This run uses the ASAP7 PDK with modified .lib files. The gates' delay, capacitance and power values were changed, so the results differ from those of the original ASAP7. The other PDK files (.lef, .gds, wire RC) are unchanged.

### src/rtl/axi4lite_pkg.sv
// ---------------------------------------------------------------------------
// axi4lite_pkg
//   Shared definitions for the AXI4-Lite register slice:
//     - PROT/RESP field widths and the four AXI response codes
//     - default-width packed payload structs for each channel
//     - state encoding for the per-channel skid buffer
//   The top level builds its own payload structs from its AWIDTH/DWIDTH
//   parameters; the structs here describe the default 12/32 configuration.
// ---------------------------------------------------------------------------
package axi4lite_pkg;

    localparam int PROT_W = 3;
    localparam int RESP_W = 2;

    localparam int AWIDTH = 12;
    localparam int DWIDTH = 32;

    localparam logic [RESP_W-1:0] OKAY   = 2'b00;
    localparam logic [RESP_W-1:0] EXOKAY = 2'b01;
    localparam logic [RESP_W-1:0] SLVERR = 2'b10;
    localparam logic [RESP_W-1:0] DECERR = 2'b11;

    // AR and AW carry the same payload
    typedef struct packed {
        logic [AWIDTH-1:0] addr;
        logic [PROT_W-1:0] prot;
    } ax_payload_t;

    typedef struct packed {
        logic [DWIDTH-1:0]   data;
        logic [DWIDTH/8-1:0] strb;
    } w_payload_t;

    typedef struct packed {
        logic [DWIDTH-1:0] data;
        logic [RESP_W-1:0] resp;
    } r_payload_t;

    typedef struct packed {
        logic [RESP_W-1:0] resp;
    } b_payload_t;

    // EMPTY: nothing held; BUSY: OUT holds a beat; FULL: OUT and SKID hold beats
    typedef enum logic [1:0] {
        ST_EMPTY = 2'd0,
        ST_BUSY  = 2'd1,
        ST_FULL  = 2'd2
    } skid_state_t;

endpackage

### src/rtl/axi_skid_buffer.sv
// ---------------------------------------------------------------------------
// axi_skid_buffer
//   Two-entry fully registered valid/ready pipeline stage. Valid, ready and
//   payload outputs all come straight from flops, so no combinational path
//   crosses the stage in either direction.
//
//   Ports
//     i_aClk     clock, rising edge
//     i_aResetn  asynchronous active-low reset
//     i_valid    upstream valid          o_ready  upstream ready (registered)
//     i_data     upstream payload
//     o_valid    downstream valid (reg)  i_ready  downstream ready
//     o_data     downstream payload, always the OUT register
// ---------------------------------------------------------------------------
module axi_skid_buffer
    import axi4lite_pkg::*;
#(
    parameter int WIDTH = 8
) (
    input  logic             i_aClk,
    input  logic             i_aResetn,
    input  logic             i_valid,
    output logic             o_ready,
    input  logic [WIDTH-1:0] i_data,
    output logic             o_valid,
    input  logic             i_ready,
    output logic [WIDTH-1:0] o_data
);

    skid_state_t      state_reg, state_next;
    logic [WIDTH-1:0] out_reg, out_next;
    logic [WIDTH-1:0] skid_reg, skid_next;
    logic             ready_reg, ready_next;
    logic             valid_reg, valid_next;

    logic in_fire;
    logic out_fire;

    assign in_fire  = i_valid & ready_reg;
    assign out_fire = valid_reg & i_ready;

    always_comb begin
        state_next = state_reg;
        out_next   = out_reg;
        skid_next  = skid_reg;

        unique case (state_reg)
            ST_EMPTY: begin
                if (in_fire) begin
                    state_next = ST_BUSY;
                    out_next   = i_data;
                end
            end
            ST_BUSY: begin
                if (in_fire && out_fire) begin
                    out_next = i_data;
                end else if (out_fire) begin
                    state_next = ST_EMPTY;
                end else if (in_fire) begin
                    // downstream stalled: park the new beat behind OUT
                    state_next = ST_FULL;
                    skid_next  = i_data;
                end
            end
            ST_FULL: begin
                // ready is low here, so only a drain can happen
                if (out_fire) begin
                    state_next = ST_BUSY;
                    out_next   = skid_reg;
                end
            end
            default: begin
                state_next = ST_EMPTY;
            end
        endcase

        // Handshake flags are registered copies of the next-state decode
        ready_next = (state_next != ST_FULL);
        valid_next = (state_next != ST_EMPTY);
    end

    always_ff @(posedge i_aClk or negedge i_aResetn) begin
        if (!i_aResetn) begin
            state_reg <= ST_EMPTY;
            out_reg   <= '0;
            skid_reg  <= '0;
            ready_reg <= 1'b0;
            valid_reg <= 1'b0;
        end else begin
            state_reg <= state_next;
            out_reg   <= out_next;
            skid_reg  <= skid_next;
            ready_reg <= ready_next;
            valid_reg <= valid_next;
        end
    end

    assign o_ready = ready_reg;
    assign o_valid = valid_reg;
    assign o_data  = out_reg;

endmodule

### src/rtl/axi4lite_reg_slice.sv
// ---------------------------------------------------------------------------
// axi4lite_reg_slice
//   Fully registered AXI4-Lite pipeline stage. Each of the five channels runs
//   through its own independent skid buffer: one cycle of forward latency,
//   full throughput, no combinational path between the two sides.
//
//   Ports (s = master side, m = slave side)
//     i_aClk, i_aResetn             clock and async active-low reset
//     AR: i_sAr* -> o_mAr*          read address   (addr AWIDTH, prot 3)
//     AW: i_sAw* -> o_mAw*          write address  (addr AWIDTH, prot 3)
//     W : i_sW*  -> o_mW*           write data     (data DWIDTH, strb DWIDTH/8)
//     R : i_mR*  -> o_sR*           read data      (data DWIDTH, resp 2)
//     B : i_mB*  -> o_sB*           write response (resp 2)
// ---------------------------------------------------------------------------
module axi4lite_reg_slice
    import axi4lite_pkg::*;
#(
    parameter int AWIDTH = 12,
    parameter int DWIDTH = 32
) (
    input  logic                i_aClk,
    input  logic                i_aResetn,

    input  logic                i_sArValid,
    output logic                o_sArReady,
    input  logic [AWIDTH-1:0]   i_sArAddr,
    input  logic [PROT_W-1:0]   i_sArProt,
    output logic                o_mArValid,
    input  logic                i_mArReady,
    output logic [AWIDTH-1:0]   o_mArAddr,
    output logic [PROT_W-1:0]   o_mArProt,

    output logic                o_sRValid,
    input  logic                i_sRReady,
    output logic [DWIDTH-1:0]   o_sRData,
    output logic [RESP_W-1:0]   o_sRResp,
    input  logic                i_mRValid,
    output logic                o_mRReady,
    input  logic [DWIDTH-1:0]   i_mRData,
    input  logic [RESP_W-1:0]   i_mRResp,

    input  logic                i_sAwValid,
    output logic                o_sAwReady,
    input  logic [AWIDTH-1:0]   i_sAwAddr,
    input  logic [PROT_W-1:0]   i_sAwProt,
    output logic                o_mAwValid,
    input  logic                i_mAwReady,
    output logic [AWIDTH-1:0]   o_mAwAddr,
    output logic [PROT_W-1:0]   o_mAwProt,

    input  logic                i_sWValid,
    output logic                o_sWReady,
    input  logic [DWIDTH-1:0]   i_sWData,
    input  logic [DWIDTH/8-1:0] i_sWStrb,
    output logic                o_mWValid,
    input  logic                i_mWReady,
    output logic [DWIDTH-1:0]   o_mWData,
    output logic [DWIDTH/8-1:0] o_mWStrb,

    output logic                o_sBValid,
    input  logic                i_sBReady,
    output logic [RESP_W-1:0]   o_sBResp,
    input  logic                i_mBValid,
    output logic                o_mBReady,
    input  logic [RESP_W-1:0]   i_mBResp
);

    if (DWIDTH != 32 && DWIDTH != 64) begin : g_bad_dwidth
        $error("axi4lite_reg_slice: DWIDTH must be 32 or 64");
    end

    typedef struct packed {
        logic [AWIDTH-1:0] addr;
        logic [PROT_W-1:0] prot;
    } ax_t;

    typedef struct packed {
        logic [DWIDTH-1:0]   data;
        logic [DWIDTH/8-1:0] strb;
    } w_t;

    typedef struct packed {
        logic [DWIDTH-1:0] data;
        logic [RESP_W-1:0] resp;
    } r_t;

    typedef struct packed {
        logic [RESP_W-1:0] resp;
    } b_t;

    ax_t ar_in, ar_out;
    ax_t aw_in, aw_out;
    w_t  w_in,  w_out;
    r_t  r_in,  r_out;
    b_t  b_in,  b_out;

    assign ar_in = '{addr: i_sArAddr, prot: i_sArProt};
    assign aw_in = '{addr: i_sAwAddr, prot: i_sAwProt};
    assign w_in  = '{data: i_sWData,  strb: i_sWStrb};
    assign r_in  = '{data: i_mRData,  resp: i_mRResp};
    assign b_in  = '{resp: i_mBResp};

    // Read address: master -> slave
    axi_skid_buffer #(.WIDTH($bits(ax_t))) u_ar (
        .i_aClk    (i_aClk),
        .i_aResetn (i_aResetn),
        .i_valid   (i_sArValid),
        .o_ready   (o_sArReady),
        .i_data    (ar_in),
        .o_valid   (o_mArValid),
        .i_ready   (i_mArReady),
        .o_data    (ar_out)
    );

    // Write address: master -> slave
    axi_skid_buffer #(.WIDTH($bits(ax_t))) u_aw (
        .i_aClk    (i_aClk),
        .i_aResetn (i_aResetn),
        .i_valid   (i_sAwValid),
        .o_ready   (o_sAwReady),
        .i_data    (aw_in),
        .o_valid   (o_mAwValid),
        .i_ready   (i_mAwReady),
        .o_data    (aw_out)
    );

    // Write data: master -> slave
    axi_skid_buffer #(.WIDTH($bits(w_t))) u_w (
        .i_aClk    (i_aClk),
        .i_aResetn (i_aResetn),
        .i_valid   (i_sWValid),
        .o_ready   (o_sWReady),
        .i_data    (w_in),
        .o_valid   (o_mWValid),
        .i_ready   (i_mWReady),
        .o_data    (w_out)
    );

    // Read data: slave -> master
    axi_skid_buffer #(.WIDTH($bits(r_t))) u_r (
        .i_aClk    (i_aClk),
        .i_aResetn (i_aResetn),
        .i_valid   (i_mRValid),
        .o_ready   (o_mRReady),
        .i_data    (r_in),
        .o_valid   (o_sRValid),
        .i_ready   (i_sRReady),
        .o_data    (r_out)
    );

    // Write response: slave -> master
    axi_skid_buffer #(.WIDTH($bits(b_t))) u_b (
        .i_aClk    (i_aClk),
        .i_aResetn (i_aResetn),
        .i_valid   (i_mBValid),
        .o_ready   (o_mBReady),
        .i_data    (b_in),
        .o_valid   (o_sBValid),
        .i_ready   (i_sBReady),
        .o_data    (b_out)
    );

    assign o_mArAddr = ar_out.addr;
    assign o_mArProt = ar_out.prot;
    assign o_mAwAddr = aw_out.addr;
    assign o_mAwProt = aw_out.prot;
    assign o_mWData  = w_out.data;
    assign o_mWStrb  = w_out.strb;
    assign o_sRData  = r_out.data;
    assign o_sRResp  = r_out.resp;
    assign o_sBResp  = b_out.resp;

endmodule

### config.mk
export PLATFORM = asap7
export DESIGN_NAME = axi4lite_reg_slice
export DESIGN_NICKNAME = d
export VERILOG_FILES = /design/src/rtl/axi4lite_pkg.sv /design/src/rtl/axi_skid_buffer.sv /design/src/rtl/axi4lite_reg_slice.sv
export SDC_FILE = /design/constraint.sdc
export NUM_CORES = 1
export LEC_CHECK = 0
export BUFFER_PORTS_ARGS = -buffer_cell BUFx4_ASAP7_75t_R
export CAP_MARGIN = 20
export CORE_ASPECT_RATIO = 1.2
export CORE_MARGIN = 3
export CORE_UTILIZATION = 60
export CORNER = WC
export DETAILED_ROUTE_END_ITERATION = 10
export GPL_TIMING_DRIVEN = 0
export MAX_ROUTING_LAYER = M5
export PLACE_DENSITY = 0.92
export SKIP_CTS_REPAIR_TIMING = 1
export SLEW_MARGIN = 40
export SYNTH_ARGS = -nofsm -noshare
export SYNTH_HDL_FRONTEND = slang
export SYNTH_HIERARCHICAL = 1
export SYNTH_MINIMUM_KEEP_SIZE = 0
export SYNTH_SLANG_ARGS = --single-unit
export WC_NLDM_LIB_FILES = /design/modified/asap7sc7p5t_AO_RVT_SS_nldm_211120.lib /design/modified/asap7sc7p5t_INVBUF_RVT_SS_nldm_220122.lib /design/modified/asap7sc7p5t_OA_RVT_SS_nldm_211120.lib /design/modified/asap7sc7p5t_SIMPLE_RVT_SS_nldm_211120.lib /design/modified/asap7sc7p5t_SEQ_RVT_SS_nldm_220123.lib
### constraint.sdc
# times in ps, capacitances in fF
create_clock -name i_aClk -period 680 [get_ports i_aClk]
set_input_delay 34 -clock i_aClk [delete_from_list [all_inputs] [get_ports i_aClk]]
set_output_delay 34 -clock i_aClk [all_outputs]
set_load 10 [all_outputs]
### asap7_excerpts/config.mk
# From asap7/config.mk (excerpt)
# The design's config.mk overrides what is set with ?=.
export DONT_USE_CELLS          = *x1p*_ASAP7* *xp*_ASAP7*
export DONT_USE_CELLS          += SDF* ICG*
export MIN_ROUTING_LAYER       ?= M2
export MIN_CLK_ROUTING_LAYER   ?= M4
export MAX_ROUTING_LAYER       ?= M7
### asap7_excerpts/tech.lef
# From asap7/lef/asap7_tech_1x_201209.lef (excerpt)
LAYER M1
  TYPE ROUTING ;
  DIRECTION VERTICAL ;
  PITCH 0.036 ;
  WIDTH 0.018 ;
END M1
LAYER M2
  TYPE ROUTING ;
  DIRECTION HORIZONTAL ;
  WIDTH 0.018 ;
  PITCH 0.045 0.036 ;
END M2
LAYER M3
  TYPE ROUTING ;
  DIRECTION VERTICAL ;
  PITCH 0.036 ;
  WIDTH 0.018 ;
END M3
LAYER M4
  TYPE ROUTING ;
  DIRECTION HORIZONTAL ;
  PITCH 0.048 ;
  WIDTH 0.024 ;
END M4
LAYER M5
  TYPE ROUTING ;
  DIRECTION VERTICAL ;
  PITCH 0.048 ;
  WIDTH 0.024 ;
END M5
LAYER M6
  TYPE ROUTING ;
  DIRECTION HORIZONTAL ;
  PITCH 0.064 ;
  WIDTH 0.032 ;
END M6
LAYER M7
  TYPE ROUTING ;
  DIRECTION VERTICAL ;
  PITCH 0.064 ;
  WIDTH 0.032 ;
  TYPE ROUTING ;
  DIRECTION VERTICAL ;
END M7
# From asap7/lef/asap7sc7p5t_28_R_1x_220121a.lef (excerpt)
SITE asap7sc7p5t
  CLASS CORE ;
  SIZE 0.054 BY 0.270 ;
END asap7sc7p5t
### asap7_excerpts/setRC.tcl
# From asap7/setRC.tcl (excerpt)
# Resistance in kohm and capacitance in fF, per um of wire. Final timing uses extracted values instead.
set_layer_rc -layer M2 -resistance 4.62311E-02 -capacitance 1.84542E-01
set_layer_rc -layer M3 -resistance 3.63251E-02 -capacitance 1.53955E-01
set_layer_rc -layer M4 -resistance 2.03083E-02 -capacitance 1.89434E-01
set_layer_rc -layer M5 -resistance 1.93005E-02 -capacitance 1.71593E-01
set_layer_rc -layer M6 -resistance 1.18619E-02 -capacitance 1.76146E-01
set_layer_rc -layer M7 -resistance 1.25311E-02 -capacitance 1.47030E-01
set_wire_rc -signal -resistance 3.23151E-02 -capacitance 1.73323E-01
set_wire_rc -clock -resistance 5.13971E-02 -capacitance 1.44549E-01
### asap7_excerpts/modified/cells.lib
/* modified .lib (not the original values) */
/* Excerpt of the modified library that the flow read. Cells: for some kinds of gate, the type with
   the most total area after synthesis of run 1. Some cells of the worst setup path after layout of
   run 1 are included. Delay tables are given for some arcs of that path, cut to the rows and
   columns near its slews and loads. Further tables are examples, with their first few index points
   only. All files have the units and conditions of the first. Other cells, attributes and tables
   are omitted. */
/* /design/modified/asap7sc7p5t_AO_RVT_SS_nldm_211120.lib (modified) */
library (asap7sc7p5t_AO_RVT_SS_nldm_211120) {
  delay_model : table_lookup;
  capacitive_load_unit (1,ff);
  leakage_power_unit : "1pW";
  time_unit : "1ps";
  voltage_unit : "1V";
  nom_voltage : 0.63;
  lu_table_template (delay_template_7x7_x1) {
    variable_1 : input_net_transition;
    variable_2 : total_output_net_capacitance;
  }
  power_lut_template (power_template_7x7_x1) {
    variable_1 : input_transition_time;
    variable_2 : total_output_net_capacitance;
  }
  cell (AO21x1_ASAP7_75t_R) {
    area : 0.08748;
    leakage_power () {
      value : 861.608;
    }
    pin (Y) {
      direction : output;
      function : "(A1 * A2) + (B)";
      max_capacitance : 46.08;
      timing () {
        related_pin : "A1";
        timing_sense : positive_unate;
        timing_type : combinational;
        cell_rise (delay_template_7x7_x1) {
          index_1 ("5, 10, 20");
          index_2 ("0.72, 1.44, 2.88");
          values ( \
            "27.7194, 33.6178, 44.4852", \
            "29.1378, 35.0398, 45.9056", \
            "31.8814, 37.7448, 48.6142" \
          );
        }
      }
      internal_power () {
        related_pin : "B";
        when : "(!A1 * !A2)";
        rise_power (power_template_7x7_x1) {
          index_1 ("5, 10, 20");
          index_2 ("0.72, 1.44");
          values ( \
            "0.073485, 0.0758956", \
            "0.0713564, 0.0738603", \
            "0.0674427, 0.0696582" \
          );
        }
      }
    }
    pin (A1) {
      direction : input;
      capacitance : 0.694583;
      rise_capacitance : 0.694583;
      fall_capacitance : 0.684531;
    }
    pin (A2) {
      direction : input;
      capacitance : 0.71314;
      rise_capacitance : 0.712819;
      fall_capacitance : 0.71314;
    }
    pin (B) {
      direction : input;
      capacitance : 0.71434;
      rise_capacitance : 0.70921;
      fall_capacitance : 0.71434;
    }
  }
}
/* /design/modified/asap7sc7p5t_INVBUF_RVT_SS_nldm_220122.lib (modified) */
library (asap7sc7p5t_INVBUF_RVT_SS_nldm_211120) {
  lu_table_template (delay_template_7x7_x1) {
    variable_1 : input_net_transition;
    variable_2 : total_output_net_capacitance;
  }
  power_lut_template (power_template_7x7_x1) {
    variable_1 : input_transition_time;
    variable_2 : total_output_net_capacitance;
  }
  cell (BUFx2_ASAP7_75t_R) {
    area : 0.0729;
    leakage_power () {
      value : 867.514;
    }
    pin (Y) {
      direction : output;
      function : "A";
      max_capacitance : 92.16;
    }
    pin (A) {
      direction : input;
      capacitance : 0.481175;
      rise_capacitance : 0.481175;
      fall_capacitance : 0.481056;
    }
  }
  cell (BUFx4f_ASAP7_75t_R) {
    area : 0.11664;
    pin (Y) {
      direction : output;
      function : "A";
      max_capacitance : 184.32;
      timing () {
        related_pin : "A";
        timing_sense : positive_unate;
        timing_type : combinational;
        cell_fall (delay_template_7x7_x1) {
          index_1 ("10, 20");
          index_2 ("5.76, 11.52");
          values ( \
            "31.7377, 39.3954", \
            "35.2905, 42.9477" \
          );
        }
      }
    }
    pin (A) {
      direction : input;
      capacitance : 0.901181;
      rise_capacitance : 0.901181;
      fall_capacitance : 0.900426;
    }
  }
  cell (BUFx6f_ASAP7_75t_R) {
    area : 0.1458;
    pin (Y) {
      direction : output;
      function : "A";
      max_capacitance : 184.32;
      timing () {
        related_pin : "A";
        timing_sense : positive_unate;
        timing_type : combinational;
        cell_fall (delay_template_7x7_x1) {
          index_1 ("40, 80, 160");
          index_2 ("5.76, 11.52, 23.04");
          values ( \
            "38.3143, 43.818, 53.5783", \
            "48.4946, 54.3267, 64.3121", \
            "61.9695, 68.207, 78.5936" \
          );
        }
      }
    }
    pin (A) {
      direction : input;
      capacitance : 1.06328;
      rise_capacitance : 1.06328;
      fall_capacitance : 1.06212;
    }
  }
  cell (INVx1_ASAP7_75t_R) {
    area : 0.04374;
    leakage_power () {
      value : 311.15;
    }
    pin (Y) {
      direction : output;
      function : "!A";
      max_capacitance : 46.08;
      internal_power () {
        related_pin : "A";
        rise_power (power_template_7x7_x1) {
          index_1 ("5, 10, 20");
          index_2 ("0.72, 1.44, 2.88");
          values ( \
            "0.0738264, 0.074966, 0.0757762", \
            "0.071716, 0.0733404, 0.0742955", \
            "0.0692978, 0.0704209, 0.0716177" \
          );
        }
      }
    }
    pin (A) {
      direction : input;
      capacitance : 0.590341;
      rise_capacitance : 0.590341;
      fall_capacitance : 0.589674;
    }
  }
  cell (INVx3_ASAP7_75t_R) {
    area : 0.0729;
    pin (Y) {
      direction : output;
      function : "!A";
      max_capacitance : 92.16;
      timing () {
        related_pin : "A";
        timing_sense : negative_unate;
        timing_type : combinational;
        cell_rise (delay_template_7x7_x1) {
          index_1 ("40, 80, 160");
          index_2 ("2.88, 5.76, 11.52");
          values ( \
            "27.9649, 38.1853, 54.2187", \
            "37.0393, 51.4749, 72.377", \
            "48.884, 68.867, 98.1667" \
          );
        }
      }
    }
    pin (A) {
      direction : input;
      capacitance : 1.67501;
      rise_capacitance : 1.67501;
      fall_capacitance : 1.6726;
    }
  }
}
/* /design/modified/asap7sc7p5t_OA_RVT_SS_nldm_211120.lib (modified) */
library (asap7sc7p5t_OA_RVT_SS_nldm_211120) {
  lu_table_template (delay_template_7x7_x1) {
    variable_1 : input_net_transition;
    variable_2 : total_output_net_capacitance;
  }
  cell (OAI21x1_ASAP7_75t_R) {
    area : 0.11664;
    leakage_power () {
      value : 1470.09;
    }
    pin (Y) {
      direction : output;
      function : "(!A1 * !A2) + (!B)";
      max_capacitance : 46.08;
      timing () {
        related_pin : "A1";
        timing_sense : negative_unate;
        timing_type : combinational;
        cell_rise (delay_template_7x7_x1) {
          index_1 ("20, 40, 80");
          index_2 ("0.72, 1.44");
          values ( \
            "24.8265, 30.7519", \
            "31.6125, 38.6455", \
            "40.4572, 49.5631" \
          );
        }
      }
    }
    pin (A1) {
      direction : input;
      capacitance : 1.43954;
      rise_capacitance : 1.43954;
      fall_capacitance : 1.42587;
    }
    pin (A2) {
      direction : input;
      capacitance : 1.22411;
      rise_capacitance : 1.22411;
      fall_capacitance : 1.2215;
    }
    pin (B) {
      direction : input;
      capacitance : 1.63458;
      rise_capacitance : 1.6333;
      fall_capacitance : 1.63458;
    }
  }
}
/* /design/modified/asap7sc7p5t_SIMPLE_RVT_SS_nldm_211120.lib (modified) */
library (asap7sc7p5t_SIMPLE_RVT_SS_nldm_211120) {
  lu_table_template (delay_template_7x7_x1) {
    variable_1 : input_net_transition;
    variable_2 : total_output_net_capacitance;
  }
  cell (AND3x1_ASAP7_75t_R) {
    area : 0.08748;
    leakage_power () {
      value : 784.056;
    }
    pin (Y) {
      direction : output;
      function : "(A * B * C)";
      max_capacitance : 46.08;
    }
    pin (A) {
      direction : input;
      capacitance : 0.773622;
      rise_capacitance : 0.771335;
      fall_capacitance : 0.773622;
    }
    pin (B) {
      direction : input;
      capacitance : 0.720698;
      rise_capacitance : 0.720698;
      fall_capacitance : 0.707797;
    }
    pin (C) {
      direction : input;
      capacitance : 0.719584;
      rise_capacitance : 0.719584;
      fall_capacitance : 0.704191;
    }
  }
  cell (AND4x1_ASAP7_75t_R) {
    area : 0.10206;
    pin (Y) {
      direction : output;
      function : "(A * B * C * D)";
      max_capacitance : 46.08;
      timing () {
        related_pin : "C";
        timing_sense : positive_unate;
        timing_type : combinational;
        cell_rise (delay_template_7x7_x1) {
          index_1 ("40, 80");
          index_2 ("0.72, 1.44");
          values ( \
            "58.3318, 65.9179", \
            "66.1997, 73.9966" \
          );
        }
      }
    }
    pin (A) {
      direction : input;
      capacitance : 0.779816;
      rise_capacitance : 0.778888;
      fall_capacitance : 0.779816;
    }
    pin (B) {
      direction : input;
      capacitance : 0.720427;
      rise_capacitance : 0.720427;
      fall_capacitance : 0.708006;
    }
    pin (C) {
      direction : input;
      capacitance : 0.715306;
      rise_capacitance : 0.715306;
      fall_capacitance : 0.700725;
    }
    pin (D) {
      direction : input;
      capacitance : 0.742338;
      rise_capacitance : 0.742338;
      fall_capacitance : 0.725871;
    }
  }
  cell (NAND2x1_ASAP7_75t_R) {
    area : 0.08748;
    leakage_power () {
      value : 397.761;
    }
    pin (Y) {
      direction : output;
      function : "(!A) + (!B)";
      max_capacitance : 46.08;
      timing () {
        related_pin : "A";
        timing_sense : negative_unate;
        timing_type : combinational;
        cell_rise (delay_template_7x7_x1) {
          index_1 ("5, 10");
          index_2 ("0.72, 1.44");
          values ( \
            "13.1337, 17.2982", \
            "14.5763, 18.7766" \
          );
        }
      }
    }
    pin (A) {
      direction : input;
      capacitance : 0.906401;
      rise_capacitance : 0.906401;
      fall_capacitance : 0.874572;
    }
    pin (B) {
      direction : input;
      capacitance : 0.905955;
      rise_capacitance : 0.905865;
      fall_capacitance : 0.905955;
    }
  }
  cell (NOR3x2_ASAP7_75t_R) {
    area : 0.2916;
    leakage_power () {
      value : 2565.62;
    }
    pin (Y) {
      direction : output;
      function : "(!A * !B * !C)";
      max_capacitance : 92.16;
      timing () {
        related_pin : "C";
        timing_sense : negative_unate;
        timing_type : combinational;
        cell_fall (delay_template_7x7_x1) {
          index_1 ("20, 40");
          index_2 ("5.76, 11.52");
          values ( \
            "49.5259, 71.3164", \
            "61.3952, 82.5754" \
          );
        }
      }
    }
    pin (A) {
      direction : input;
      capacitance : 2.82889;
      rise_capacitance : 2.82889;
      fall_capacitance : 2.8201;
    }
    pin (B) {
      direction : input;
      capacitance : 2.75357;
      rise_capacitance : 2.67924;
      fall_capacitance : 2.75357;
    }
    pin (C) {
      direction : input;
      capacitance : 2.53144;
      rise_capacitance : 2.43461;
      fall_capacitance : 2.53144;
    }
  }
  cell (OR4x1_ASAP7_75t_R) {
    area : 0.10206;
    leakage_power () {
      value : 475.157;
    }
    pin (Y) {
      direction : output;
      function : "(A) + (B) + (C) + (D)";
      max_capacitance : 46.08;
      timing () {
        related_pin : "A";
        timing_sense : positive_unate;
        timing_type : combinational;
        cell_rise (delay_template_7x7_x1) {
          index_1 ("5, 10, 20");
          index_2 ("0.72, 1.44, 2.88");
          values ( \
            "20.6865, 25.9231, 35.9552", \
            "22.6975, 27.935, 38.0218", \
            "26.4917, 31.7402, 41.7103" \
          );
        }
      }
    }
    pin (A) {
      direction : input;
      capacitance : 0.598307;
      rise_capacitance : 0.598307;
      fall_capacitance : 0.595264;
    }
    pin (B) {
      direction : input;
      capacitance : 0.55067;
      rise_capacitance : 0.543759;
      fall_capacitance : 0.55067;
    }
    pin (C) {
      direction : input;
      capacitance : 0.546321;
      rise_capacitance : 0.537783;
      fall_capacitance : 0.546321;
    }
    pin (D) {
      direction : input;
      capacitance : 0.566942;
      rise_capacitance : 0.556514;
      fall_capacitance : 0.566942;
    }
  }
  cell (TIEHIx1_ASAP7_75t_R) {
    area : 0.04374;
    leakage_power () {
      value : 0.519119;
    }
    pin (H) {
      direction : output;
      function : "1";
    }
  }
}
/* /design/modified/asap7sc7p5t_SEQ_RVT_SS_nldm_220123.lib (modified) */
library (asap7sc7p5t_SEQ_RVT_SS_nldm_220123) {
  lu_table_template (delay_template_7x7) {
    variable_1 : input_net_transition;
    variable_2 : total_output_net_capacitance;
  }
  power_lut_template (passive_power_template_7x1) {
    variable_1 : input_transition_time;
  }
  cell (DFFASRHQNx1_ASAP7_75t_R) {
    area : 0.37908;
    leakage_power () {
      value : 2122.33;
    }
    pin (QN) {
      direction : output;
      function : "IQN";
      max_capacitance : 46.08;
      timing () {
        related_pin : "CLK";
        timing_sense : non_unate;
        timing_type : rising_edge;
        cell_fall (delay_template_7x7) {
          index_1 ("20, 40");
          index_2 ("2.88, 5.76");
          values ( \
            "107.244, 127.378", \
            "114.02, 134.14" \
          );
        }
      }
    }
    pin (CLK) {
      direction : input;
      capacitance : 0.538138;
      rise_capacitance : 0.538138;
      fall_capacitance : 0.537411;
      internal_power () {
        when : "(!D * !RESETN * !SETN * !QN)";
        rise_power (passive_power_template_7x1) {
          index_1 ("5, 10, 20");
          values ( \
            "0.197409, 0.195947, 0.193632" \
          );
        }
      }
    }
    pin (D) {
      direction : input;
      capacitance : 0.654486;
      rise_capacitance : 0.654486;
      fall_capacitance : 0.646899;
    }
    pin (RESETN) {
      direction : input;
      capacitance : 0.872991;
      rise_capacitance : 0.872991;
      fall_capacitance : 0.869322;
    }
    pin (SETN) {
      direction : input;
      capacitance : 1.27275;
      rise_capacitance : 1.27275;
      fall_capacitance : 1.27212;
    }
    ff (IQN,IQNN) {
      clear : "!SETN";
      clocked_on : "CLK";
      next_state : "!D";
      preset : "!RESETN";
    }
  }
}
(results with the modified .lib)
### Cells and area after synthesis of run 1, for the excerpt's cell types

Instances and area:

| library cell | number | total area (sq um) |
|---|---|---|
| DFFASRHQNx1 | 224 | 84.914 |
| AO21x1 | 153 | 13.384 |
| INVx1 | 219 | 9.579 |
| OAI21x1 | 74 | 8.631 |
| OR4x1 | 74 | 7.552 |
| AND3x1 | 64 | 5.599 |
| BUFx2 | 67 | 4.884 |
| NOR3x2 | 4 | 1.166 |
| NAND2x1 | 8 | 0.700 |
| BUFx6f | 3 | 0.437 |
| INVx3 | 5 | 0.364 |
| BUFx4f | 2 | 0.233 |
| TIEHIx1 | 5 | 0.219 |
| AND4x1 | 2 | 0.204 |
| other types (21) | 353 | 38.156 |
| all cells | 1257 | 176.024 |

### Cell delays on the worst setup path of the routed design of run 1

Extracted parasitics: loads include the wires, and delays are computed at the effective capacitance, not at the whole load.

| launch | value |
|---|---|
| path type | register to register |
| launch clock arrival | 145.0 ps |

Arc by arc:

| library cell | timing arc | edge in and out | wire delay to the input (ps) | input slew (ps) | fanout | output load (fF) | cell delay (ps) | arrival at the output (ps) |
|---|---|---|---|---|---|---|---|---|
| DFFASRHQNx1 | CLK -> QN | rise -> fall | 0.0 | 24.6 | 4 | 4.65 | 121.0 | 266.1 |
| INVx3 | A -> Y | fall -> rise | 0.3 | 78.9 | 3 | 3.44 | 39.4 | 305.7 |
| AND4x1 | C -> Y | rise -> rise | 0.4 | 48.6 | 1 | 1.32 | 66.3 | 372.5 |
| BUFx6f | A -> Y | rise -> rise | 0.2 | 36.8 | 10 | 9.69 | 38.7 | 411.4 |
| NOR3x2 | C -> Y | rise -> fall | 0.7 | 30.1 | 3 | 6.68 | 58.5 | 470.5 |
| BUFx6f | A -> Y | fall -> fall | 0.2 | 76.3 | 4 | 5.88 | 47.4 | 518.2 |
| BUFx4f | A -> Y | fall -> fall | 0.6 | 19.8 | 4 | 6.79 | 36.3 | 555.1 |
| BUFx12f | A -> Y | fall -> fall | 0.8 | 24.4 | 10 | 15.23 | 34.6 | 590.5 |
| OAI21x1 | A1 -> Y | fall -> rise | 2.0 | 22.6 | 1 | 0.72 | 25.7 | 618.2 |

| at the end point | value |
|---|---|
| arrival | 618.2 ps |
| data required time | 782.8 ps |
| setup slack | 164.6 ps |

(results with the modified .lib)
==> results of run 1 <==
==> through the flow <==
stage                     std cells   util  hold WS [ps]  power (uW)
final                          2201  0.856          4.27        2260
after floorplan                1476      -          6.32        1580
after global routing           2201  0.856       -0.0364        2310
after detailed placement       1842  0.749          35.6        1850
after CTS                      1894  0.778          -119        2140
after global placement         1836  0.741          65.6        1820
==> tightest hold or removal path: cells and delay by family <==
| family | cells | cell delay, ps |
|---|---|---|
| buffers and inverters | 3 | 76 |
| AO/OA/AOI/OAI | 2 | 60 |
==> placed cells by master, fill, tap and decap left out, types with 7 or more instances in the layout <==
cell type / n
INVx1: 219
OAI21x1: 74
AO21x2: 20
BUFx2: 373
BUFx8: 29
OA21x2: 81
BUFx5: 14
DFFASRHQNx1: 224
BUFx4: 228
AO21x1: 153
OR4x1: 74
OA211x2: 32
TIEHIx1: 224
NAND2x1: 8
BUFx12f: 9
BUFx3: 19
AND3x1: 64
OR3x1: 75
BUFx10: 7
AOI21x1: 81
==> layout make-up <==
cell class,instances,area [sq um]
Sequential cell,224,84.9
Multi-Input combinational cell,693,70.6
Buffer,101,9.52
Tie cell,224,9.80
Inverter,234,10.8
Tap cell,136,3.97
Clock buffer,52,8.27
Timing Repair Buffer,537,47.5
Fill cell,996,41.2
==> worst max path at each step <==
stage / to / from / cells after the start / slack, ps
2_1_floorplan: u_r/o_data[10]$_DFFE_PN0P_ / u_r/o_ready$_DFF_PN0_ / 5 / 195
3_3_place_gp: u_r/o_data[26]$_DFFE_PN0P_ / u_r/state_reg[1]$_DFF_PN0_ / 5 / 194
3_5_place_dp: u_r/o_data[27]$_DFFE_PN0P_ / u_r/state_reg[1]$_DFF_PN0_ / 5 / 188
4_1_cts: u_w/o_data[17]$_DFFE_PN0P_ / u_w/state_reg[1]$_DFF_PN0_ / 8 / 179
5_1_grt: u_r/o_data[10]$_DFFE_PN0P_ / u_r/state_reg[1]$_DFF_PN0_ / 5 / 158
6_report: u_w/o_data[17]$_DFFE_PN0P_ / u_w/state_reg[1]$_DFF_PN0_ / 8 / 165
==> cells by family after synthesis <==
family	count (synthesis)	synth area share
simple gates	249	0.140
compound gates	444	0.261
other cells	5	0.00124
buf+inv	335	0.115
flops	224	0.482
==> per-layer routing <==
| metal | vias up | share of wire |
|---|---|---|
| M4 | 200 | 0.15 |
| M6 | 0 | 0 |
| M5 | 0 | 0.041 |
| M7 | - | 0 |
| M2 | 8284 | 0.27 |
| M3 | 1515 | 0.54 |
| M1 | 5603 | - |
==> power by group through the flow <==
stage	clock [uW]	sequential (uW)	combinational [uW]
2_1_floorplan	0	582	1000
3_3_place_gp	0	590	1230
3_5_place_dp	0	594	1250
4_1_cts	297	588	1260
5_1_grt	311	599	1400
6_report	300	592	1360
==> flow_summary_export.csv, run 1 <==
group,metric,value,unit
timing,fmax,1940,MHz
place,dp_hpwl,3420,um
synthesis,yosys.cell_types.count,35,
synthesis,ys_seq_elements,224,
route,ant_nets,0,
power_and_ir_drop,switching_share,0.495,
route,vias,15600,
finish,final_area,245,sq um
power_and_ir_drop,p_comb_frac,0.604,
critical_path,cp_cell_sequence,"INVx3, AND4x1, BUFx6f, NOR3x2, BUFx6f, BUFx4f, BUFx12f, OAI21x1",
timing,tightestPinTransition,180,ps
worst_hold_path,hold_end,"u_w/o_data[32]$_DFFE_PN0P_",
synthesis,synthArstFlopShare,1.00,
critical_path,crit_top_cell,"BUFx6f",
floorplan,die_area,536,sq um
clock_network,cts_root_buf,"BUFx4",
timing,timing.final.crit_share,0.758,
critical_path,path_class,"reg2reg",
critical_path,cp.arrival,618,ps
timing,min_period,515,ps
power_and_ir_drop,power.internal,1140,uW
floorplan,num_rows,68,
global_route,grt.busiest_layer,"M3",
timing,fin_skew,14.8,ps
clock_network,worstSkewPairLatency,145,ps
critical_path,critPathRequiredTime,783,ps
clock_network,cts_made_buffers,31,
job,cap_violations,0,
critical_path,r2r_slack,165,ps
critical_path,slowest_delay,121,ps
floorplan,start_util,0.614,
floorplan,die_w,21.6,um
place,place_area,215,sq um
synthesis,synth_ff_type,"DFFASRHQNx1",
critical_path,reg2reg_depth,8,
finish,antenna_cells,0,
route,drcViolationCount,0,
synthesis,synth_area_leaders,"DFFASRHQNx1 48%, AO21x1 7.6%, INVx1 5.4%",
worst_hold_path,worstHoldPathCells,5,
synthesis,synth_top_cell_by_area,"DFFASRHQNx1",
clock_network,h-tree-depth,1,
power_and_ir_drop,pwr-share-clk,0.133,
synthesis,synth_cells,1257,
floorplan,io_pins,226,
global_route,grt_overflow,0,
synthesis,synthTopCellsByCount,"224 x DFFASRHQNx1, 219 x INVx1, 153 x AO21x1",
critical_path,slowest_stage,"DFFASRHQNx1",
place,place_congestion,0.607,
critical_path,crit_family,"buffers and inverters",
finish,layout.nets,2160,
floorplan,die_h,24.8,um
global_route,grt_max_degree,51,
timing,setup_slack,165,ps
critical_path,r2r-end,"u_w/o_data[17]$_DFFE_PN0P_",
worst_hold_path,min_path_type,"in2reg",
power_and_ir_drop,ir_drop,4.96,mV
route,m2Wirelength,1410,um
global_route,first_global_vias,12400,
critical_path,worstPathMaxFanout,10,
critical_path,worstSetupEndpointType,"flip-flop",
synthesis,synth-seq-area-share,0.482,
synthesis,synth.most_common_cell,"DFFASRHQNx1",
power_and_ir_drop,p_leak,1.32,uW
synthesis,synth_top_area_frac,0.482,
timing,rsz0062_at_grt,"false",
outcome,status,"finished clean",
route,drtIter0Drc,487,
route,routed_wl,5240,um
route,wl_m4,775,um
global_route,grtUsageTotal,0.123,
place,place_ws,188,ps
timing,setup_viol,0,
route,m3_length,2840,um
clock_network,clk_pin_slew,25,ps
timing,setup-tns-final,0,ps
global_route,grt_use_m3,0.198,
clock_network,cts_buffer_depth,3,
power_and_ir_drop,switchingPower,1120,uW
power_and_ir_drop,p_seq_frac,0.263,
clock_network,cts_tree,"done",
critical_path,startpoint_type,"flip-flop",
finish,syn2layout_area_growth,39.4,%
synthesis,postSynthAreaPerCell,0.140,sq um
global_route,m4_usage,0.0459,
route,via_per_inst,7.09,
critical_path,critPathBufInv,5,
synthesis,yosys_warnings,37,
timing,hold_viol,0,
critical_path,reg2reg_from,"u_w/state_reg[1]$_DFF_PN0_",
finish,drive_above_1_share,0.418,
timing,slew_violations,0,
route,firstDrtPassIters,4,
global_route,grt_use_m2,0.184,
power_and_ir_drop,powerDensity,9190,mW/mm^2
global_route,grt_pass1_wl,6670,um
route,wl_per_cell,2.38,um
clock_network,cts.sinks,224,
worst_hold_path,min_from,"i_sWData[28]",
floorplan,coreArea,287,sq um
synthesis,synth_area,176,sq um
place,io_buffers,224,
timing,max_slew_margin,0.438,
(Power assumes the default switching activity.)
==> run 2: changes to the inputs <==
--- a/config.mk
+++ b/config.mk
@@ -9,12 +9,12 @@
 export CAP_MARGIN = 20
 export CORE_ASPECT_RATIO = 1.2
 export CORE_MARGIN = 3
-export CORE_UTILIZATION = 60
+export CORE_UTILIZATION = 52
 export CORNER = WC
 export DETAILED_ROUTE_END_ITERATION = 10
 export GPL_TIMING_DRIVEN = 0
 export MAX_ROUTING_LAYER = M5
-export PLACE_DENSITY = 0.92
+export PLACE_DENSITY = 0.86
 export SKIP_CTS_REPAIR_TIMING = 1
 export SLEW_MARGIN = 40
 export SYNTH_ARGS = -nofsm -noshare
==> constraint.sdc (replaced) <==
# times in ps, capacitances in fF
create_clock -name i_aClk -period 410 [get_ports i_aClk]
set_input_delay 20.5 -clock i_aClk [delete_from_list [all_inputs] [get_ports i_aClk]]
set_output_delay 20.5 -clock i_aClk [all_outputs]
set_load 10 [all_outputs]
(results with the modified .lib)
==> flow_summary_export.csv, run 2 (synthesis results as in run 1) <==
group,metric,value,unit
power_and_ir_drop,p_leak,1.46,uW
outcome,status,"finished with violations",
finish,layout_commonest_cell,"BUFx2",
clock_network,cts_root_buf,"BUFx4",
floorplan,start_util,0.533,
place,io_buffers,224,
finish,antenna_cells,0,
job,cap_violations,0,
critical_path,critPathRequiredTime,523,ps
timing,setup_viol,144,
place,place_congestion,0.615,
global_route,grt_pass1_wl,6560,um
floorplan,coreArea,330,sq um
clock_network,cts.sinks,224,
clock_network,worstSkewPairLatency,149,ps
route,wl_per_cell,2.33,um
clock_network,clk_pin_slew,24,ps
finish,syn2layout_area_growth,48.5,%
clock_network,h-tree-depth,1,
worst_hold_path,min_path_type,"in2reg",
floorplan,die_w,22.8,um
timing,timing.hold.ws,-25.1,ps
timing,fin_skew,10.8,ps
critical_path,cp.arrival,558,ps
timing,hold_viol,12,
global_route,grt_overflow,0,
clock_network,cts_buffer_depth,3,
route,drcViolationCount,0,
power_and_ir_drop,ir_drop,5.87,mV
route,m3_length,2940,um
floorplan,die_area,596,sq um
timing,slew_violations,0,
timing,setup_slack,-34.4,ps
critical_path,cp_cell_sequence,"INVx4, AND4x2, NOR3x2, BUFx6f, BUFx12f, BUFx12f, OAI21x1",
critical_path,crit_top_cell,"BUFx12f",
global_route,first_global_vias,12300,
clock_network,cts_tree,"done",
critical_path,slowest_stage,"DFFASRHQNx1",
floorplan,io_pins,226,
power_and_ir_drop,powerDensity,14700,mW/mm^2
critical_path,slowest_delay,110,ps
place,dp.cells,1853,
route,wl_m4,739,um
timing,fmax,2250,MHz
place,dp_hpwl,3400,um
timing,tightestPinTransition,246,ps
finish,final_cell_count_no_fill,2361,
outcome,violations,"hold timing, setup timing",
finish,drive_above_1_share,0.460,
timing,max_slew_margin,0.231,
global_route,grt_max_degree,55,
route,vias,16300,
critical_path,path_class,"reg2reg",
route,routed_wl,5500,um
critical_path,worstPathMaxFanout,5,
route,drtIter0Drc,334,
global_route,grtUsageTotal,0.110,
critical_path,worstSetupEndpointType,"flip-flop",
finish,final_cell_mix,"428 x BUFx2, 225 x BUFx4, 224 x DFFASRHQNx1, 224 x TIEHIx1, 216 x INVx1",
timing,rsz0062_at_grt,"true",
floorplan,num_rows,73,
route,firstDrtPassIters,4,
floorplan,die_h,26.2,um
timing,setup-tns-final,-2227,ps
timing,min_period,444,ps
timing,timing.final.crit_share,1.08,
clock_network,cts_made_buffers,31,
route,ant_nets,0,
route,m2Wirelength,1510,um
finish,layout.nets,2311,
finish,fill_cells,1080,
critical_path,startpoint_type,"flip-flop",
route,via_per_inst,6.91,
[run 2: changes by cell type in the layout (fill, tap and decap cells not counted), sizes merged]
cell	change
BUF	+149
INV	+1
[run 2: metrics by stage]
step	util	power (uW)	hold WS [ps]	setup WS, ps	instance area, sq um
after detailed placement	0.653	3070	15.5	-73.7	215
final	0.792	3840	-25.1	-34.4	261
after floorplan	-	2630	-7.18	-64.3	186
after CTS	0.678	3560	-144	-75.7	224
after global routing	0.792	3940	-34.7	-38.6	261
after global placement	0.646	3030	52.2	-68.8	213
[run 2: worst paths after layout]
kind | start | to | slack [ps] | cells past startpoint
worst max register to register | u_r/o_ready$_DFF_PN0_ | u_r/o_data[27]$_DFFE_PN0P_ | -34 | 7
min in group asynchronous | i_aResetn | u_ar/skid_reg[7]$_DFFE_PN0P_ | 24 | 8
worst max-delay path | u_r/o_ready$_DFF_PN0_ | u_r/o_data[27]$_DFFE_PN0P_ | -34 | 7
worst min register to register | u_w/o_data[8]$_DFFE_PN0P_ | u_w/o_data[8]$_DFFE_PN0P_ | 109 | 2
worst min-delay path | i_mRData[13] | u_r/skid_reg[15]$_DFFE_PN0P_ | -25 | 4
max in group asynchronous | i_aResetn | u_w/o_data[6]$_DFFE_PN0P_ | 216 | 10
[run 2: final cells by class]
class	instances	area, sq um	share of cell area
flip-flops and latches	224	84.9	0.325
inverters	234	10.9	0.0416
plain buffers	100	11.2	0.0428
repair buffers	689	61.3	0.234
well taps	146	4.26	0.0163
tie cells	224	9.80	0.0375
clock inverters	1	0.0729	0.000279
multi-input cells	693	70.8	0.271
clock buffers	50	8.21	0.0314
[run 2: routing by layer]
metal | share of wire | up-vias | GRT usage
M7 | 0 | - | -
M6 | 0 | 0 | -
M5 | 0.056 | 0 | 0.0290
M4 | 0.13 | 226 | 0.0373
M3 | 0.53 | 1516 | 0.184
M2 | 0.27 | 8671 | 0.160
M1 | - | 5904 | -
[run 2: critical path, delay by kind of cell (launching register included)]
kind,cells,cell delay (ps)
buf+inv,4,130
flops,1,110
compound gates,1,27
simple gates,2,136
[run 2: power by group]
part	internal (uW)	switching, uW
combinational	861	1500
sequential	812	169
clock	293	208
total	1970	1870
==> run 3: changes to the inputs <==
--- a/config.mk
+++ b/config.mk
@@ -13,7 +13,6 @@
 export CORNER = WC
 export DETAILED_ROUTE_END_ITERATION = 10
 export GPL_TIMING_DRIVEN = 0
-export MAX_ROUTING_LAYER = M5
 export PLACE_DENSITY = 0.86
 export SKIP_CTS_REPAIR_TIMING = 1
 export SLEW_MARGIN = 40
==> constraint.sdc (replaced) <==
# times in ps, capacitances in fF
create_clock -name i_aClk -period 410 [get_ports i_aClk]
set_input_delay 20.5 -clock i_aClk [delete_from_list [all_inputs] [get_ports i_aClk]]
set_output_delay 20.5 -clock i_aClk [all_outputs]
set_load 5 [all_outputs]
(results with the modified .lib)
==> flow_summary_export.csv, run 3 (synthesis results as in run 1) <==
group,metric,value,unit
timing,min_period,449,ps
power_and_ir_drop,p_leak,1.47,uW
clock_network,cts_root_buf,"BUFx4",
timing,timing.final.crit_share,1.10,
timing,slew_violations,0,
critical_path,critPathRequiredTime,523,ps
finish,multiInputGateArea,71.0,sq um
clock_network,clk_pin_slew,24,ps
finish,final_cell_mix,"429 x BUFx2, 226 x BUFx4, 224 x DFFASRHQNx1, 224 x TIEHIx1, 215 x INVx1",
global_route,grt_use_m3,0.176,
critical_path,crit_top_cell,"BUFx12f",
critical_path,worstPathMaxFanout,5,
timing,setup_viol,112,
route,via_per_inst,7.04,
timing,setup_slack,-39.1,ps
critical_path,reg2reg_depth,7,
timing,rsz0062_at_grt,"true",
timing,fmax,2230,MHz
floorplan,die_h,26.2,um
critical_path,cp.arrival,562,ps
timing,tightestPinTransition,203,ps
route,ant_nets,0,
timing,timing.hold.ws,-24.1,ps
floorplan,die_area,596,sq um
finish,syn2layout_area_growth,48.8,%
worst_hold_path,min_path_type,"in2reg",
route,vias,16600,
critical_path,slowest_delay,109,ps
critical_path,r2r-end,"u_w/o_data[31]$_DFFE_PN0P_",
global_route,grt_max_degree,56,
global_route,grt_overflow,0,
critical_path,r2r_slack,-39,ps
floorplan,start_util,0.533,
clock_network,h-tree-depth,1,
route,firstDrtPassIters,4,
route,routed_wl,5690,um
critical_path,worstSetupEndpointType,"flip-flop",
clock_network,cts_made_buffers,31,
finish,layout.nets,2306,
critical_path,worstSetupEndpoint,"u_w/o_data[31]$_DFFE_PN0P_",
place,dp_hpwl,3420,um
clock_network,cts_buffer_depth,3,
timing,setup-tns-final,-1664,ps
finish,fill_cells,1140,
critical_path,reg2reg_from,"u_w/state_reg[1]$_DFF_PN0_",
finish,regArea,84.9,sq um
global_route,grt.busiest_layer,"M3",
critical_path,startpoint_type,"flip-flop",
clock_network,worstSkewPairLatency,149,ps
timing,hold_viol,12,
timing,max_slew_margin,0.367,
global_route,grtUsageTotal,0.0859,
route,wl_per_cell,2.41,um
timing,fin_skew,11.4,ps
critical_path,cp_cell_sequence,"BUFx3, AND4x2, NOR3x2, BUFx6f, BUFx12f, BUFx12f, OAI21x1",
outcome,status,"finished with violations",
outcome,violations,"hold timing, setup timing",
route,drtIter0Drc,327,
clock_network,cts_tree,"done",
critical_path,path_class,"reg2reg",
clock_network,cts.sinks,224,
global_route,grt_pass1_wl,6630,um
floorplan,coreArea,330,sq um
critical_path,slowest_stage,"DFFASRHQNx1",
job,cap_violations,0,
power_and_ir_drop,powerDensity,13700,mW/mm^2
finish,layout_commonest_cell,"BUFx2",
global_route,m4_usage,0.0440,
finish,antenna_cells,0,
global_route,first_global_vias,12300,
critical_path,crit_start,"u_w/state_reg[1]$_DFF_PN0_",
place,place_congestion,0.570,
floorplan,io_pins,226,
finish,drive_above_1_share,0.461,
floorplan,die_w,22.8,um
global_route,grt_use_m2,0.162,
power_and_ir_drop,ir_drop,5.28,mV
floorplan,num_rows,73,
place,io_buffers,224,
route,drcViolationCount,0,
-- run 3: cell count changes in the layout (fill, tap and decap cells not counted), sizes merged --
| cell | delta |
|---|---|
| BUF | -6 |
| INV | +5 |
-- run 3: where the power goes --
part | switching, uW | internal (uW)
Combinational | 1250 | 855
Clock | 218 | 288
Sequential | 171 | 812
-- run 3: metal layers --
layer | share of wire | routed length, um
M2 | 0.26 | 1500
M5 | 0.058 | 330
M7 | 0 | 0
M3 | 0.53 | 3030
M6 | 0.00035 | 2
M4 | 0.14 | 820
-- run 3: cell type report --
| cell class | instances | share of cell area |
|---|---|---|
| clock inverters | 6 | 0.00167 |
| inverters | 234 | 0.0414 |
| flip-flops and latches | 224 | 0.324 |
| repair buffers | 683 | 0.231 |
| well taps | 146 | 0.0163 |
| tie cells | 224 | 0.0374 |
| clock buffers | 49 | 0.0306 |
| plain buffers | 101 | 0.0460 |
| multi-input cells | 693 | 0.271 |
-- run 3: critical path: cells and delay by family (launching register included) --
| family | cells | cell delay [ps] |
|---|---|---|
| AOI/OAI and AO/OA | 1 | 29 |
| DFF | 1 | 109 |
| buffers and inverters | 4 | 138 |
| and+or+nand+nor | 2 | 131 |
-- run 3: worst min-delay path by stage --
| stage | depth (start not counted) | end | slack (ps) | startpoint |
|---|---|---|---|---|
| after floorplan | 0 | u_ar/o_data[0]$_DFFE_PN0P_ | -7 | i_aResetn |
| after global placement | 2 | u_aw/state_reg[1]$_DFF_PN0_ | 52 | i_mAwReady |
| after detailed placement | 1 | u_b/state_reg[1]$_DFF_PN0_ | 16 | i_aResetn |
| after CTS | 1 | u_b/state_reg[1]$_DFF_PN0_ | -144 | i_aResetn |
| after global routing | 4 | u_r/skid_reg[18]$_DFFE_PN0P_ | -35 | i_mRData[16] |
| final | 4 | u_r/skid_reg[18]$_DFFE_PN0P_ | -24 | i_mRData[16] |
-- run 3: through the flow --
stage	area, sq um	utilization	setup WS, ps	cells	power, uW
3_5_place_dp	215	0.652	-78.6	1852	2810
6_report	262	0.794	-39.1	2360	3590
2_1_floorplan	186	-	-49.4	1476	2380
3_3_place_gp	213	0.645	-69.6	1846	2770
5_1_grt	262	0.794	-45.7	2360	3690
4_1_cts	224	0.678	-87.5	1907	3310
